===== config.mk =====
export PLATFORM = ihp-sg13g2
export DESIGN_NAME = ddr2_line_bridge
export DESIGN_NICKNAME = d
export VERILOG_FILES = /design/src/rtl/ddr2_line_bridge.sv
export SDC_FILE = /design/constraint.sdc
export NUM_CORES = 1
export LEC_CHECK = 0
export ABC_AREA = 1
export BUFFER_PORTS_ARGS = -buffer_cell sg13g2_buf_2
export CAP_MARGIN = 30
export CORE_UTILIZATION = 50
export DETAILED_ROUTE_END_ITERATION = 8
export PLACE_DENSITY = 0.75
export SETUP_SLACK_MARGIN = 0.1
export SLEW_MARGIN = 0
export SYNTH_ARGS = -nofsm -noshare
export SYNTH_HDL_FRONTEND = slang
export SYNTH_SLANG_ARGS = --single-unit

===== constraint.sdc =====
create_clock -name clock_i -period 1.8 [get_ports clock_i]
set_input_delay 0.09 -clock clock_i [delete_from_list [all_inputs] [get_ports clock_i]]
set_output_delay 0.09 -clock clock_i [all_outputs]
set_load 0.01 [all_outputs]

===== src/rtl/ddr2_line_bridge.sv =====
// ddr2_line_bridge
// Turns 32-bit word requests into single-beat 128-bit line commands on the
// DDR2 MIG user interface. A one-line read buffer lets reads that land in the
// line fetched last complete without stalling. Writes are write-through with
// per-word byte masks and also patch the buffer when they hit it.
//
// Ports
//   clock_i, resetn_i        system clock, asynchronous active-low reset
//   en_i, we_i, addr_i, wd_i word request (held stable while stall_o=1)
//   rd_o, stall_o            read data / combinational stall
//   init_calib_complete_i    MIG calibration done
//   app_*                    MIG command, write-data and read-data channels
//
// state      | meaning
// INIT       | waiting for MIG calibration, stall follows en
// IDLE       | serve buffer hits, latch misses and writes
// RD_CMD     | read command presented to MIG
// RD_WAIT    | waiting for read line, then refill buffer
// WR         | write command and data presented, tracked independently
// DONE       | one cycle with stall=0 to consume the held request
module ddr2_line_bridge #(
    parameter int ADDR_WIDTH = 27
) (
    input  logic                  clock_i,
    input  logic                  resetn_i,
    input  logic                  en_i,
    input  logic                  we_i,
    input  logic [31:0]           addr_i,
    input  logic [31:0]           wd_i,
    output logic [31:0]           rd_o,
    output logic                  stall_o,
    input  logic                  init_calib_complete_i,
    output logic [ADDR_WIDTH-1:0] app_addr_o,
    output logic [2:0]            app_cmd_o,
    output logic                  app_en_o,
    input  logic                  app_rdy_i,
    output logic [127:0]          app_wdf_data_o,
    output logic [15:0]           app_wdf_mask_o,
    output logic                  app_wdf_wren_o,
    output logic                  app_wdf_end_o,
    input  logic                  app_wdf_rdy_i,
    input  logic [127:0]          app_rd_data_i,
    input  logic                  app_rd_data_valid_i
);

    localparam logic [2:0] ST_INIT    = 3'd0;
    localparam logic [2:0] ST_IDLE    = 3'd1;
    localparam logic [2:0] ST_RD_CMD  = 3'd2;
    localparam logic [2:0] ST_RD_WAIT = 3'd3;
    localparam logic [2:0] ST_WR      = 3'd4;
    localparam logic [2:0] ST_DONE    = 3'd5;

    logic [2:0]   state_q, state_d;
    logic         buf_valid_q, buf_valid_d;
    logic [29:0]  buf_tag_q, buf_tag_d;
    logic [127:0] buf_line_q, buf_line_d;
    logic [29:0]  req_tag_q, req_tag_d;
    logic [1:0]   req_k_q, req_k_d;
    logic [31:0]  req_wd_q, req_wd_d;
    logic         cmd_ok_q, cmd_ok_d;
    logic         dat_ok_q, dat_ok_d;

    logic         hit;
    logic         req_hit;
    logic [31:0]  buf_word;
    logic         cmd_done;
    logic         dat_done;

    assign hit      = buf_valid_q && (buf_tag_q == addr_i[31:2]);
    assign req_hit  = buf_valid_q && (buf_tag_q == req_tag_q);
    // read data follows the live address, not the latched one
    assign buf_word = buf_line_q[{addr_i[1:0], 5'b00000} +: 32];

    // MIG address unit is 16 bits, so a 16-byte line spans 8 units
    assign app_addr_o     = {req_tag_q[ADDR_WIDTH-4:0], 3'b000};
    assign app_cmd_o      = (state_q == ST_WR) ? 3'b000 : 3'b001;
    assign app_en_o       = (state_q == ST_RD_CMD) || ((state_q == ST_WR) && !cmd_ok_q);
    assign app_wdf_wren_o = (state_q == ST_WR) && !dat_ok_q;
    assign app_wdf_end_o  = app_wdf_wren_o;
    assign app_wdf_data_o = {4{req_wd_q}};
    assign app_wdf_mask_o = ~(16'h000F << {req_k_q, 2'b00});

    always_comb begin
        state_d     = state_q;
        buf_valid_d = buf_valid_q;
        buf_tag_d   = buf_tag_q;
        buf_line_d  = buf_line_q;
        req_tag_d   = req_tag_q;
        req_k_d     = req_k_q;
        req_wd_d    = req_wd_q;
        cmd_ok_d    = cmd_ok_q;
        dat_ok_d    = dat_ok_q;
        cmd_done    = cmd_ok_q || app_rdy_i;
        dat_done    = dat_ok_q || app_wdf_rdy_i;
        stall_o     = 1'b0;
        rd_o        = 32'h0;

        case (state_q)
            ST_INIT: begin
                stall_o = en_i;
                if (init_calib_complete_i) state_d = ST_IDLE;
            end
            ST_IDLE: begin
                rd_o = buf_word;
                if (en_i && (we_i || !hit)) begin
                    stall_o   = 1'b1;
                    req_tag_d = addr_i[31:2];
                    req_k_d   = addr_i[1:0];
                    req_wd_d  = wd_i;
                    cmd_ok_d  = 1'b0;
                    dat_ok_d  = 1'b0;
                    state_d   = we_i ? ST_WR : ST_RD_CMD;
                end
            end
            ST_RD_CMD: begin
                stall_o = 1'b1;
                if (app_rdy_i) state_d = ST_RD_WAIT;
            end
            ST_RD_WAIT: begin
                stall_o = 1'b1;
                if (app_rd_data_valid_i) begin
                    buf_line_d  = app_rd_data_i;
                    buf_tag_d   = req_tag_q;
                    buf_valid_d = 1'b1;
                    state_d     = ST_DONE;
                end
            end
            ST_WR: begin
                stall_o  = 1'b1;
                cmd_ok_d = cmd_done;
                dat_ok_d = dat_done;
                if (cmd_done && dat_done) begin
                    state_d = ST_DONE;
                    if (req_hit) buf_line_d[{req_k_q, 5'b00000} +: 32] = req_wd_q;
                end
            end
            ST_DONE: begin
                rd_o    = buf_word;
                state_d = ST_IDLE;
            end
            default: state_d = ST_INIT;
        endcase
    end

    always_ff @(posedge clock_i or negedge resetn_i) begin
        if (!resetn_i) begin
            state_q     <= ST_INIT;
            buf_valid_q <= 1'b0;
            buf_tag_q   <= '0;
            buf_line_q  <= '0;
            req_tag_q   <= '0;
            req_k_q     <= '0;
            req_wd_q    <= '0;
            cmd_ok_q    <= 1'b0;
            dat_ok_q    <= 1'b0;
        end else begin
            state_q     <= state_d;
            buf_valid_q <= buf_valid_d;
            buf_tag_q   <= buf_tag_d;
            buf_line_q  <= buf_line_d;
            req_tag_q   <= req_tag_d;
            req_k_q     <= req_k_d;
            req_wd_q    <= req_wd_d;
            cmd_ok_q    <= cmd_ok_d;
            dat_ok_q    <= dat_ok_d;
        end
    end

endmodule


==> results of run 1 <==
## synth_stat cells (all sizes together)
master,count,share of area (%)
nor2b,7,0.23
inv,207,4.2
nand2,416,14
nor2,141,3.7
nor3,66,2.2
xor2,4,0.21
a21oi,69,2.3
xnor2,13,0.68
nand4,128,5.0
nand3b,1,0.046
buf,289,12
nor4,1,0.039
o21ai,199,6.5
nand3,104,3.4
tielo,1,0.026
dfrbpq,228,40
a21o,64,2.9
nand2b,64,2.1
## kinds of logic (layout without fill, tap and decap cells)
| logic type | count (synthesis) | count (layout) | share of synthesized area [%] |
|---|---|---|---|
| xor gates and xnor gates | 17 | 17 | 0.887 |
| and+or+nand+nor | 928 | 928 | 30.7 |
| buffers and inverters | 496 | 995 | 16.6 |
| other | 1 | 5 | 0.0261 |
| AOI/OAI and AO/OA | 332 | 332 | 11.7 |
| DFF | 228 | 228 | 40.2 |
## registers in the layout, summed over array words and instances (netlist names)
name	flops
req_k_q	2
state_q	3
dat_ok_q	1
req_wd_q	32
req_tag_q	30
buf_line_q	128
buf_valid_q	1
cmd_ok_q	1
buf_tag_q	30
## through the flow
stage	util, %	instances	hold slack, ps	cell area (um2)	setup WS, ps
6_report	60.3	2505	32.3	33200	208
5_1_grt	60.3	2505	7.80	33200	102
4_1_cts	59.9	2502	7.99	33000	92.2
3_5_place_dp	55.0	2397	257	30300	84.4
3_3_place_gp	55.0	2397	254	30300	157
2_1_floorplan	-	2006	187	27800	598
## layout by cell type (no fill, tap or decap), types with 14 or more instances in the layout
cell	netlist	final
buf_2	2	462
nand2_2	241	247
dfrbpq_1	228	225
o21ai_1	199	199
buf_1	215	196
inv_1	194	192
nand2_1	175	169
nor2_1	138	130
nand4_1	128	128
nand3_1	104	104
a21oi_1	69	66
nor3_1	66	66
nand2b_1	64	64
a21o_1	64	64
dlygate4sd3_1	0	63
buf_16	12	32
buf_8	51	20
buf_4	9	14
## timing repair
action                                  CTS  global route
endpoints found under the setup margin   20           155
setup buffers                             0             3
hold buffers                             63             0
gates resized for setup                   3            53
endpoints found under the hold margin    63             0
pin swaps                                 0             5
## worst paths after layout
check	to	slack, ps	cells past startpoint	from
max	rd_o[5]	210	10	addr_i[1]
min	dat_ok_q	30	3	app_wdf_rdy_i
max reg2reg	buf_line_q[90]	210	15	req_tag_q[14]
min reg2reg	buf_line_q[29]	280	2	buf_line_q[29]
max in group asynchronous	buf_line_q[49]	1050	4	resetn_i
min in group asynchronous	buf_tag_q[9]	70	1	resetn_i
## power groups by stage
| stage | logic, W | clock network, W | registers (W) |
|---|---|---|---|
| CTS | 0.00947 | 0.00454 | 0.0115 |
| finish | 0.00970 | 0.00453 | 0.0116 |
| global placement | 0.00912 | 0 | 0.0115 |
| detailed placement | 0.00932 | 0 | 0.0116 |
| global route | 0.0106 | 0.00472 | 0.0118 |
| floorplan | 0.00723 | 0 | 0.0112 |
## routing by layer
| layer | up-vias | part of all wire (%) | wire [um] | track usage, % |
|---|---|---|---|---|
| Metal1 | 7583 | - | - | - |
| Metal4 | 11 | 5.1 | 3840 | 0.720 |
| Metal5 | - | 0.072 | 54 | 0 |
| Metal3 | 554 | 44 | 32900 | 20.5 |
| Metal2 | 6964 | 51 | 38100 | 31.8 |
## worst register-to-register path: stages (launching register included)
cell and delay (ps):
dfrbpq_1 190, inv_1 110, nor2_1 60, nor2_1 80, nand2_1 60, nor2_1 60, nand2_1 60, nor2_1 80
nand2_2 80, nand2_2 60, buf_8 90, buf_8 80, buf_4 120, buf_2 100, nand4_1 180, nand2_2 60
## cell type report
class                      count  area (um2)  share of cell area (%)
clock inverter                 1        10.9                  0.0327
inverter                     207        1160                    3.50
clock buffer                  41        1660                    5.00
sequential                   228       11200                    33.6
timing repair buffer         746        7110                    21.4
multi-input combinational   1277       12100                    36.4
tie                            5        36.3                   0.109
==> summary by stage, run 1 <==
Layout
Fill cells in the final layout number 2,919. The net count of the finished layout is 2,703. The repair_antennas step left the layout with diodes totalling 0. Cells with a size suffix above 1 make up 32.3% of the layout. The area growth from synthesis to layout is 19.5%.

Drt
For this run, design rule violations remaining after detail routing come to 0. The number of routed nets with antenna violations is 0. Dividing the detail-routed via count by the number of cells gives 6.03. The detailed-route wire length per cell is 29.9 um. The routed layout has ~15,000 vias.

The first TritonRoute pass finished after 5 iterations. The first-iteration detailed-routing DRC count is between 1,000 and 1,500. The total wire length is 74.9 mm.

Setup path
For this run, the slowest stage of the critical path takes 390 ps. The endpoint arrival time on the critical path is around 1500 ps. For the worst setup path, the data required time is 1710 ps. The category of the critical setup timing path is in2out. The category of cells accounting for the largest share of critical-path delay is buffers and inverters. The number of buffers and inverters on the critical path is 7. The highest net fanout along the worst path is 7. On the critical path, the stage with the largest delay is an instance of dlygate4sd3_1. Walking the worst path, the cells encountered are dlygate4sd3_1 -> buf_2 -> inv_1 -> buf_2 -> buf_1 -> buf_2 -> a21oi_1 -> o21ai_1 -> a21oi_1 -> buf_2. STA classifies the critical path endpoint as an output pin. The most common cell type on the critical path is buf_2.

The launching element type of the critical path is a primary input.

STA
The transition at the pin with the smallest max-transition slack is 270 ps. The clock arrives with 12.6 ps of skew. The number of max-fanout violations in the final report was 0. The final number of max-transition violations is 0. The final period demand of the worst path is 1590 ps.

The final-report setup violation count is 0. The final critical path takes up 88.5% of the cycle. The number of hold violations in the final report is 0. The worst pin sits at a relative slew slack of 89.2%. Setup repair after global routing left no endpoint under its margin. In the final timing run, aggregate negative setup slack is 0 ps. Static timing analysis puts the maximum clock frequency at 0.628 GHz.

Clock network
The post-CTS clock slew at the launch and capture registers of the worst setup and hold paths is ~30 ps. The H-tree level count is 3. TritonCTS built the clock tree. Counting every sink on the clock net gives 228. The tree is rooted in a buf_8. The insertion delay to the later sink of the worst-skew pair is 300 ps. Buffers inserted during clock tree synthesis total 38. Counting along the longest clock path gives a buffer depth of 3.

Power and ir drop
The design internal power is 0.0171 W. In this run switching power makes up 33.6% of total power. Power spread over the standard cell area amounts to 776 mW/mm2. IR analysis of the VDD net gives a maximum drop of 0.0236 V. In this run the power spent charging and discharging nets is 0.00866 W. The analysis attributes to cell leakage a power of 1610 nW. The total power draw is 0.0258 W. The share of total power in the clock network is between 15 and 20%. The share of power burned in registers is 44.8%. Combinational cells account for 37.6% of the total power.

Synth
The count of yosys warnings during synthesis is 1. The portion of the post-synthesis area used by sequential elements is 40.2%. After synthesis the netlist holds a flip-flop and latch count of 228. In this run the mean area of a mapped cell was around 14 um2. The mapped cell area is 0.0278 mm2. Synthesis produced a netlist whose cell count is 2,002. The number of library cell types mapped by synthesis is 26.

GRT
Global routing finished with a remaining overflow of 0. For this run, the total global-route usage over all layers was measured as 13.0%. The number of global-route vias before repair came to 14,927. The global-route wire length before repair is around 110 mm. The maximum number of pins on one net before global-route repair is 9.

The number of antenna violations at the first check in global routing is 0.

Floorplanning
The die is 271 um tall. The placeable core region is 0.0551 mm2. The die width is 271 um. For this configuration, the core starts out at a cell density of 50.5%. The boundary pin count is 410. Tap insertion was completed with 0 tapcells. The number of rows created at floorplan is 62. The die area is between 0.07 and 0.08 mm2.

Placement
Detailed placement ended at an HPWL of 60.3 mm. Port buffering added between 400 and 500 buffers. The weighted congestion reported at the end of routability-driven placement is roughly 0.57.

Run status
The flow ran to the end, and the final reports show no timing, DRC or antenna violations.

Job
The number of max-capacitance violations reported is 0.

Hold path
The worst hold path belongs to the class in2reg.
No activity file was read; power rests on OpenSTA's default activity.
==> run 2: changes to the inputs <==
--- a/config.mk
+++ b/config.mk
@@ -5,12 +5,11 @@
 export SDC_FILE = /design/constraint.sdc
 export NUM_CORES = 1
 export LEC_CHECK = 0
-export ABC_AREA = 1
 export BUFFER_PORTS_ARGS = -buffer_cell sg13g2_buf_2
 export CAP_MARGIN = 30
 export CORE_UTILIZATION = 50
 export DETAILED_ROUTE_END_ITERATION = 8
-export PLACE_DENSITY = 0.75
+export PLACE_DENSITY = 0.78
 export SETUP_SLACK_MARGIN = 0.1
 export SLEW_MARGIN = 0
 export SYNTH_ARGS = -nofsm -noshare
==> run 2 against run 1 <==
Compared with the run above: cell area shrank 9.6%; synthesized cell count shrank 35%; highest routed layer unchanged; final cell count shrank 27%; clock skew grew 1.0 ps; routed wire length shrank 16%; clock power shrank 0.9%; core utilization grew 5.7 points; maximum frequency shrank 3.4%.
==> summary by stage, run 2 <==
Run status
Outcome: completed (unchanged).

Layout
The count of non-filler cells in the finished layout was 1,825 (was 2,505). The area added between synthesis and finish is 29.2% (was 19.5%). The flip-flop count of the largest register, all copies and words added is 128 (unchanged). The most common library cell in the layout ignoring fill and taps is buf_2 (unchanged). The number of antenna diodes was 0 (unchanged). Top library cells by usage in the layout, fill and taps aside: 441 x buf_2, 214 x dfrbpq_1, 170 x inv_1 (was 462 x buf_2, 247 x nand2_2, 225 x dfrbpq_1). The final standard cell utilization of the core is 66.1% (was 60.3%).

The number of fill cells is 2,029 (was 2,919). Biggest registers after layout: buf_line_q (128), req_wd_q (32) (unchanged). The net count of the finished layout is 2,023 (was 2,703). The register bank with the most flops is buf_line_q (unchanged). The ratio of cells with drive above 1 in the final layout is 30.7% (was 32.3%).

Clock network
The clock tree from TritonCTS was built (unchanged). The buffer cell driving the clock tree root is buf_8 (unchanged). The post-CTS clock slew at the launch and capture registers of the worst setup and hold paths is 20 ps (was 30 ps). The total number of clock tree sinks is 228 (unchanged). The TritonCTS buffer count is 38 (unchanged). The number of buffers on the longest clock path is 3 (unchanged).

The insertion delay to the later sink of the worst-skew pair was 290 ps (was 300 ps). The H-tree level count is 3 (unchanged).

GRT
The global-route wire length before repair came to 90.6 mm (was 111 mm). The global router's overall resource usage is 12.6% (was 13.0%). The sum of overflow across all layers after global routing came to 0 (unchanged). The number of global-route vias before repair came to 11,803 (was 14,927).

The maximum number of pins on one net before global-route repair is 9 (unchanged). The number of antenna violations at the first check in global routing is 0 (unchanged).

Power and ir drop
The cell area power density is 815 mW/mm2 (was 776 mW/mm2). The design internal power is 0.0174 W (was 0.0171 W). The total net switching power is 0.00708 W (was 0.00866 W). The standby leakage power is 1240 nW (was 1610 nW). The total power draw is 0.0245 W (was 0.0258 W). The peak ir drop on the vdd network is 0.0211 V (was 0.0236 V). The share of power burned in registers is 48.2% (was 44.8%). The switching part of the total was 28.9% (was 33.6%). The share of total power in the clock network is 18.3% (was 17.6%). The combinational cell fraction of total power was 33.5% (was 37.6%).

STA
The sum of negative setup slack is 0 ps (unchanged). The final-report setup violation count is 0 (unchanged). The share of the clock period used by the worst path is 91.5% (was 88.5%). The final number of max-transition violations is 0 (unchanged). The number of hold violations in the final report is 0 (unchanged). The setup clock skew after layout was 13.7 ps (was 12.6 ps). The number of max-fanout violations in the final report came to 0 (unchanged). The transition at the pin with the smallest max-transition slack is 429 ps (was 270 ps). The final period demand of the worst path is 1650 ps (was 1590 ps). The top achievable clock speed came to 0.607 GHz (was 0.628 GHz). The final worst-path setup slack is 152 ps (was 208 ps).

Unrepaired setup endpoints after global routing: yes (was no). The normalized max-slew margin came to 82.9% (was 89.2%).

Floorplanning
The boundary pin count came to 410 (unchanged). The die area is 0.0629 mm2 (was 0.0734 mm2). The placeable core region is 0.0455 mm2 (was 0.0551 mm2). The starting utilization of the core area is 51.1% (was 50.5%). The height of the chip is 251 um (was 271 um). The number of well taps came to 0 (unchanged). The number of rows created at floorplan is 56 (was 62). The die width is 251 um (was 271 um).

Synth
Area contributors post-synth: dfrbpq_1 48%, mux2_1 9.6%, buf_1 5.9% (was dfrbpq_1 40%, nand2_2 9.4%, o21ai_1 6.5%). The number of library cell types mapped by synthesis is 32 (was 26). Synth top cells by count: 228 x dfrbpq_1, 188 x buf_1, 170 x inv_1, 123 x mux2_1, 102 x o21ai_1 (was 241 x nand2_2, 228 x dfrbpq_1, 215 x buf_1, 199 x o21ai_1, 194 x inv_1).

The cell type with the highest aggregate area in the netlist is dfrbpq_1 (unchanged). The most instantiated flip-flop cell in the synthesis netlist is dfrbpq_1 (unchanged). The average cell area after synthesis is 17.9 um2 (was 13.9 um2). The synthesized instance count is 1,300 (was 2,002).

The count of yosys warnings during synthesis is 1 (unchanged). The dominant cell by count in the synthesized netlist is dfrbpq_1 (was nand2_2). The number of synthesized register bits was 228 (unchanged). The fraction of synthesized cell area taken by the top area cell type is 48.0% (was 40.2%). The mapped cell area is 0.0233 mm2 (was 0.0278 mm2). The portion of the post-synthesis area used by sequential elements is 48.0% (was 40.2%).

Drt
The iteration count of the initial detailed-routing pass is 6 (was 5). The detailed-route wire length per cell is 34.4 um (was 29.9 um). The overall via count from detail_route was 11,451 (was 15,112). The first-iteration detailed-routing DRC count is 875 (was 1,064). The number of routed nets with antenna violations is 0 (unchanged). The remaining design rule violation count was 0 (unchanged). The total wire length is 62.8 mm (was 74.9 mm). The detailed-routed wire length on Metal3 is 27.8 mm (was 32.9 mm). The average vias per placed instance is 6.27 (was 6.03).

The amount of wire on Metal4 after detailed routing came to 3.24 mm (was 3.84 mm). The Metal2 layer wirelength in the final routing is 31.7 mm (was 38.1 mm).

Setup path
The required time at the endpoint of the critical path was 1710 ps (about the same). The endpoint arrival time on the critical path was 1560 ps (was 1500 ps). The slowest cell on the critical path is dlygate4sd3_1 (unchanged).

The most common cell type on the critical path was buf_2 (unchanged). The highest net fanout along the worst path came to 2 (was 7). The capturing element type of the critical path was an output pin (unchanged). The category of the critical setup timing path is in2out (unchanged). The critical path's largest stage delay is 360 ps (was 390 ps). Cell Chain, Critical Path: dlygate4sd3_1 -> buf_2 -> xnor2_1 -> nand4_1 -> nor4_2 -> buf_2 -> nand3_1 -> nand2_1 -> a221oi_1 -> buf_2 (was dlygate4sd3_1 -> buf_2 -> inv_1 -> buf_2 -> buf_1 -> buf_2 -> a21oi_1 -> o21ai_1 -> a21oi_1 -> buf_2). The launching element type of the critical path is a primary input (unchanged).

Job
The number of max-capacitance violations reported is 0 (unchanged).

Placement
The post-placement worst setup slack is -27.2 ps (was 84.4 ps). The count of buffers inserted at the top-level ports was 404 (unchanged). The weighted congestion reported at the end of routability-driven placement came to 0.568 (was 0.571).

The HPWL after detailed placement is 48.8 mm (was 60.3 mm). The cell count after placement is 1,662 (was 2,397).

Hold path
The path category of the worst min-delay check is in2reg (unchanged).
[run 2: cell count changes in the layout (fill, tap and decap cells not counted), moves of 61 or more]
cell / change
nand2_2: -247
nand2_1: -125
mux2_1: +123
nor2_1: -114
nand4_1: -108
o21ai_1: -97
a221oi_1: +65
a21o_1: -64
buf_1: -62
nand2b_1: -61
[run 2: repair_timing]
action                                 4_1_cts  5_1_grt
hold buffers                               102        2
cloned                                       0        0
pin swaps                                    1       31
setup buffers                                3       14
setup endpoints to repair                   86      135
endpoints found under the hold margin      102        2
gates resized for setup                      8       45
[run 2: final cells by class]
class,count,area (um2),area share (%)
clock inverter,1,10.9,0.0362
multi-input combinational,677,9140,30.4
sequential,228,11200,37.2
tie,5,36.3,0.121
timing repair buffer,703,7100,23.6
clock buffer,41,1660,5.53
inverter,170,925,3.08
[run 2: worst paths after layout]
kind                       depth (start not counted)        endpoint              start  slack, ps
min                                                3  buf_line_q[82]  app_rd_data_i[82]          8
max                                               10         stall_o          addr_i[7]        150
max in group asynchronous                          4  buf_line_q[35]           resetn_i       1100
min in group asynchronous                          2  buf_line_q[25]           resetn_i        210
max reg2reg                                        9  buf_line_q[52]      buf_tag_q[23]        180
min reg2reg                                        2        cmd_ok_q           cmd_ok_q        290
[run 2: metrics by stage]
stage / hold WS [ps] / cell area [um2]
after detailed placement: 252 / 26400
final: 7.61 / 30100
after floorplan: 186 / 23300
after CTS: 0.420 / 29800
after global placement: 250 / 26400
after global routing: 3.61 / 30100
[run 2: cell families (layout without fill, tap and decap cells)]
| family | after synthesis | after routing | share of synthesized area [%] |
|---|---|---|---|
| AO/OA/AOI/OAI | 179 | 179 | 8.55 |
| XOR/XNOR | 60 | 60 | 3.74 |
| buffers and inverters | 394 | 915 | 12.9 |
| flip-flops | 228 | 228 | 48.0 |
| multiplexers | 157 | 157 | 15.0 |
| other | 1 | 5 | 0.0312 |
| AND/OR/NAND/NOR | 281 | 281 | 11.8 |
[run 2: worst max-delay path, delay by kind of cell]
kind,cells,cell delay (ps)
AO/OA/AOI/OAI,1,70
buffers and inverters,4,700
XOR/XNOR,1,100
AND/OR/NAND/NOR,4,590
[run 2: per-layer routing]
layer | track usage [%] | part of all wire [%] | vias up
Metal3 | 19.7 | 44 | 459
Metal4 | 0.850 | 5.2 | 2
Metal5 | 0 | 0.0096 | -
Metal2 | 30.8 | 51 | 5371
Metal1 | - | - | 5619
[run 2: power by group through the flow]
stage          registers (W)  logic, W  clock network [W]
3_5_place_dp          0.0118   0.00777                  0
4_1_cts               0.0117   0.00803            0.00447
3_3_place_gp          0.0116   0.00760                  0
5_1_grt               0.0120   0.00885            0.00466
6_report              0.0118   0.00821            0.00449
2_1_floorplan         0.0113   0.00517                  0
==> run 3: changes to the inputs <==
--- a/config.mk
+++ b/config.mk
@@ -7,6 +7,7 @@
 export LEC_CHECK = 0
 export BUFFER_PORTS_ARGS = -buffer_cell sg13g2_buf_2
 export CAP_MARGIN = 30
+export CORE_ASPECT_RATIO = 0.5
 export CORE_UTILIZATION = 50
 export DETAILED_ROUTE_END_ITERATION = 8
 export PLACE_DENSITY = 0.78
==> run 3 against run 2 <==
Compared with the run above: setup slack got worse by 75 ps; routed wire length increased by 5.5%; global-route usage decreased by 0.075 points; core utilization increased by 1.6 points; critical path type is now reg2reg; non-clock buffer count increased by 3; final cell count increased by 0.16%; register-to-register slack got worse by 100 ps; sequential share of layout area decreased by 0.35 points; hold slack improved by 21 ps; clock-buffer cell count unchanged; highest routed layer unchanged; first-iteration DRC count increased by 49%.
==> summary by stage, run 3 (synthesized netlist as in run 2, its figures left out) <==
Clock network
The TritonCTS buffer count is 38 (unchanged). The number of buffers on the longest clock path is 3 (unchanged). The clock tree from TritonCTS is built (unchanged).

The buffer cell driving the clock tree root is buf_16 (was buf_8). The total number of clock tree sinks was 228 (unchanged). The insertion delay to the later sink of the worst-skew pair is 260 ps (was 290 ps).

The post-CTS clock slew at the launch and capture registers of the worst setup and hold paths is 30 ps (was 20 ps). The H-tree level count came to 3 (unchanged).

STA
The top achievable clock speed is 0.580 GHz (was 0.607 GHz). The setup clock skew after layout was 9.41 ps (was 13.7 ps). The final-report setup violation count came to 0 (unchanged).

The number of max-fanout violations in the final report is 0 (unchanged). The transition at the pin with the smallest max-transition slack came to 433 ps (was 429 ps). The final worst-path setup slack is 77.3 ps (was 152 ps).

Unrepaired setup endpoints after global routing: yes (unchanged). The minimum hold slack was 28.3 ps (was 7.61 ps). The final number of max-transition violations is 0 (unchanged). The share of the clock period used by the worst path is 95.7% (was 91.5%). The normalized max-slew margin came to 82.7% (was 82.9%). The number of hold violations in the final report was 0 (unchanged).

The final period demand of the worst path is 1720 ps (was 1650 ps).

Layout
The number of antenna diodes is 0 (unchanged). Top library cells by usage in the layout, fill and taps aside: 425 x buf_2, 209 x dfrbpq_1, 183 x buf_1 (was 441 x buf_2, 214 x dfrbpq_1, 170 x inv_1). The flip-flop count of the largest register, all copies and words added is 128 (unchanged). The ratio of cells with drive above 1 in the final layout was 30.8% (was 30.7%). The area taken by multi-input logic gates was 0.00915 mm2 (was 0.00914 mm2).

The net count of the finished layout is 2,026 (was 2,023). The area added between synthesis and finish was 30.5% (was 29.2%). The number of fill cells was 1,859 (was 2,029). The register area is 0.0112 mm2 (about the same). The register bank with the most flops is buf_line_q (unchanged). The most common library cell in the layout ignoring fill and taps is buf_2 (unchanged).

Biggest registers after layout: buf_line_q (128), req_wd_q (32) (unchanged).

Setup path
Cell Chain, Critical Path: xnor2_1 -> nand4_1 -> nor4_2 -> buf_2 -> nand4_1 -> a21oi_2 -> buf_8 -> buf_16 -> mux2_1 (was dlygate4sd3_1 -> buf_2 -> xnor2_1 -> nand4_1 -> nor4_2 -> buf_2 -> nand3_1 -> nand2_1 -> a221oi_1 -> buf_2). The endpoint arrival time on the critical path is 1850 ps (was 1560 ps). The launching element type of the critical path is a register (was primary input). The most common cell type on the critical path is nand4_1 (was buf_2). The highest net fanout along the worst path is 7 (was 2).

The required time at the endpoint of the critical path was 1930 ps (was 1710 ps). The count of buffering cells on the critical path with inverters included came to 3 (was 4). The category of the critical setup timing path is reg2reg (was in2out). The capturing element type of the critical path is a register (was output pin). The critical path's largest stage delay is 240 ps (was 360 ps). The category of cells accounting for the largest share of critical-path delay is simple AND/OR/NAND/NOR gates (was buffers and inverters). The slowest cell on the critical path is nor4_2 (was dlygate4sd3_1).

Drt
The iteration count of the initial detailed-routing pass came to 5 (was 6). The average vias per placed instance was 6.70 (was 6.27). The remaining design rule violation count is 0 (unchanged). The detailed-route wire length per cell was 36.2 um (was 34.4 um).

The number of routed nets with antenna violations is 0 (unchanged). The first-iteration detailed-routing DRC count was 1,306 (was 875). The total wire length is 66.2 mm (was 62.8 mm). The overall via count from detail_route was 12,241 (was 11,451).

Run status
Outcome: completed (unchanged).

Placement
The HPWL after detailed placement is 48.6 mm (was 48.8 mm). The post-placement worst setup slack is 28.9 ps (was -27.2 ps). The weighted congestion reported at the end of routability-driven placement is 0.526 (was 0.568). The count of buffers inserted at the top-level ports is 404 (unchanged).

Floorplanning
The height of the chip came to 188 um (was 251 um). The placeable core region is 0.0449 mm2 (was 0.0455 mm2). The starting utilization of the core area came to 51.8% (was 51.1%). The die width is 340 um (was 251 um). The number of well taps is 0 (unchanged). The number of rows created at floorplan is 39 (was 56). The die area is 0.0638 mm2 (was 0.0629 mm2). The boundary pin count is 410 (unchanged).

GRT
The number of antenna violations at the first check in global routing is 0 (unchanged). The global router's overall resource usage is 12.5% (was 12.6%). The global-route wire length before repair is 92.6 mm (was 90.6 mm). The maximum number of pins on one net before global-route repair is 9 (unchanged).

The number of global-route vias before repair is 11,468 (was 11,803). The sum of overflow across all layers after global routing is 0 (unchanged).

Power and ir drop
The cell area power density is 838 mW/mm2 (was 815 mW/mm2). The standby leakage power was 1210 nW (was 1240 nW). The peak ir drop on the vdd network is 0.0138 V (was 0.0211 V).

Hold path
The path category of the worst min-delay check is in2reg (unchanged).

Job
The number of max-capacitance violations reported came to 0 (unchanged).
-- run 3: stage by stage --
stage	power (W)	std cells	TNS [ps]	util [%]	cell area (um2)
5_1_grt	0.0265	1828	-106	67.6	30400
2_1_floorplan	0.0165	1304	0	-	23300
3_3_place_gp	0.0193	1671	0	58.9	26500
3_5_place_dp	0.0197	1671	0	58.9	26500
6_report	0.0255	1828	0	67.6	30400
4_1_cts	0.0248	1781	0	65.6	29500
-- run 3: what timing repair did --
item,in CTS,in global routing
pin swaps,11,39
hold buffers,57,3
setup endpoints to repair,65,169
setup buffers,11,44
hold endpoints to repair,57,3
gates resized for setup,11,76
-- run 3: path summary, 6_finish.rpt --
kind                                    from        endpoint  slack [ps]  cells past startpoint
max                             req_tag_q[0]  buf_line_q[63]          80                      9
min                        app_rd_data_i[11]  buf_line_q[11]          30                      3
max reg2reg                     req_tag_q[0]  buf_line_q[63]          80                      9
min reg2reg                         cmd_ok_q        cmd_ok_q         300                      2
max in group asynchronous           resetn_i   req_tag_q[17]         960                      4
min in group asynchronous           resetn_i   req_tag_q[19]         290                      2
-- run 3: final cells by class --
type / count / area share [%]
clock buffer: 41 / 6.12
inverter: 170 / 3.05
multi-input combinational: 677 / 30.1
clock inverter: 1 / 0.0358
tie: 5 / 0.119
sequential: 228 / 36.9
timing repair buffer: 706 / 23.7
-- run 3: report_power, final --
part	internal [W]	total, W	switching, W
sequential	0.0103	0.0118	0.00150
clock	0.00332	0.00497	0.00165
combinational	0.00431	0.00864	0.00433
total	0.0180	0.0255	0.00748
-- run 3: worst register-to-register path, stage by stage, from the launching register on --
cell	delay, ps
dfrbpq_2	220
xnor2_1	140
nand4_1	200
nor4_2	240
buf_2	140
nand4_1	130
a21oi_2	160
buf_8	120
buf_16	80
mux2_1	170
-- run 3: metal layers --
layer	wire length, um	track usage [%]	share of wire (%)	up-vias
Metal5	2	0	0.0030	-
Metal4	6390	1.54	9.6	2
Metal3	22900	15.7	35	769
Metal2	37000	34.9	56	5855
Metal1	-	-	-	5615
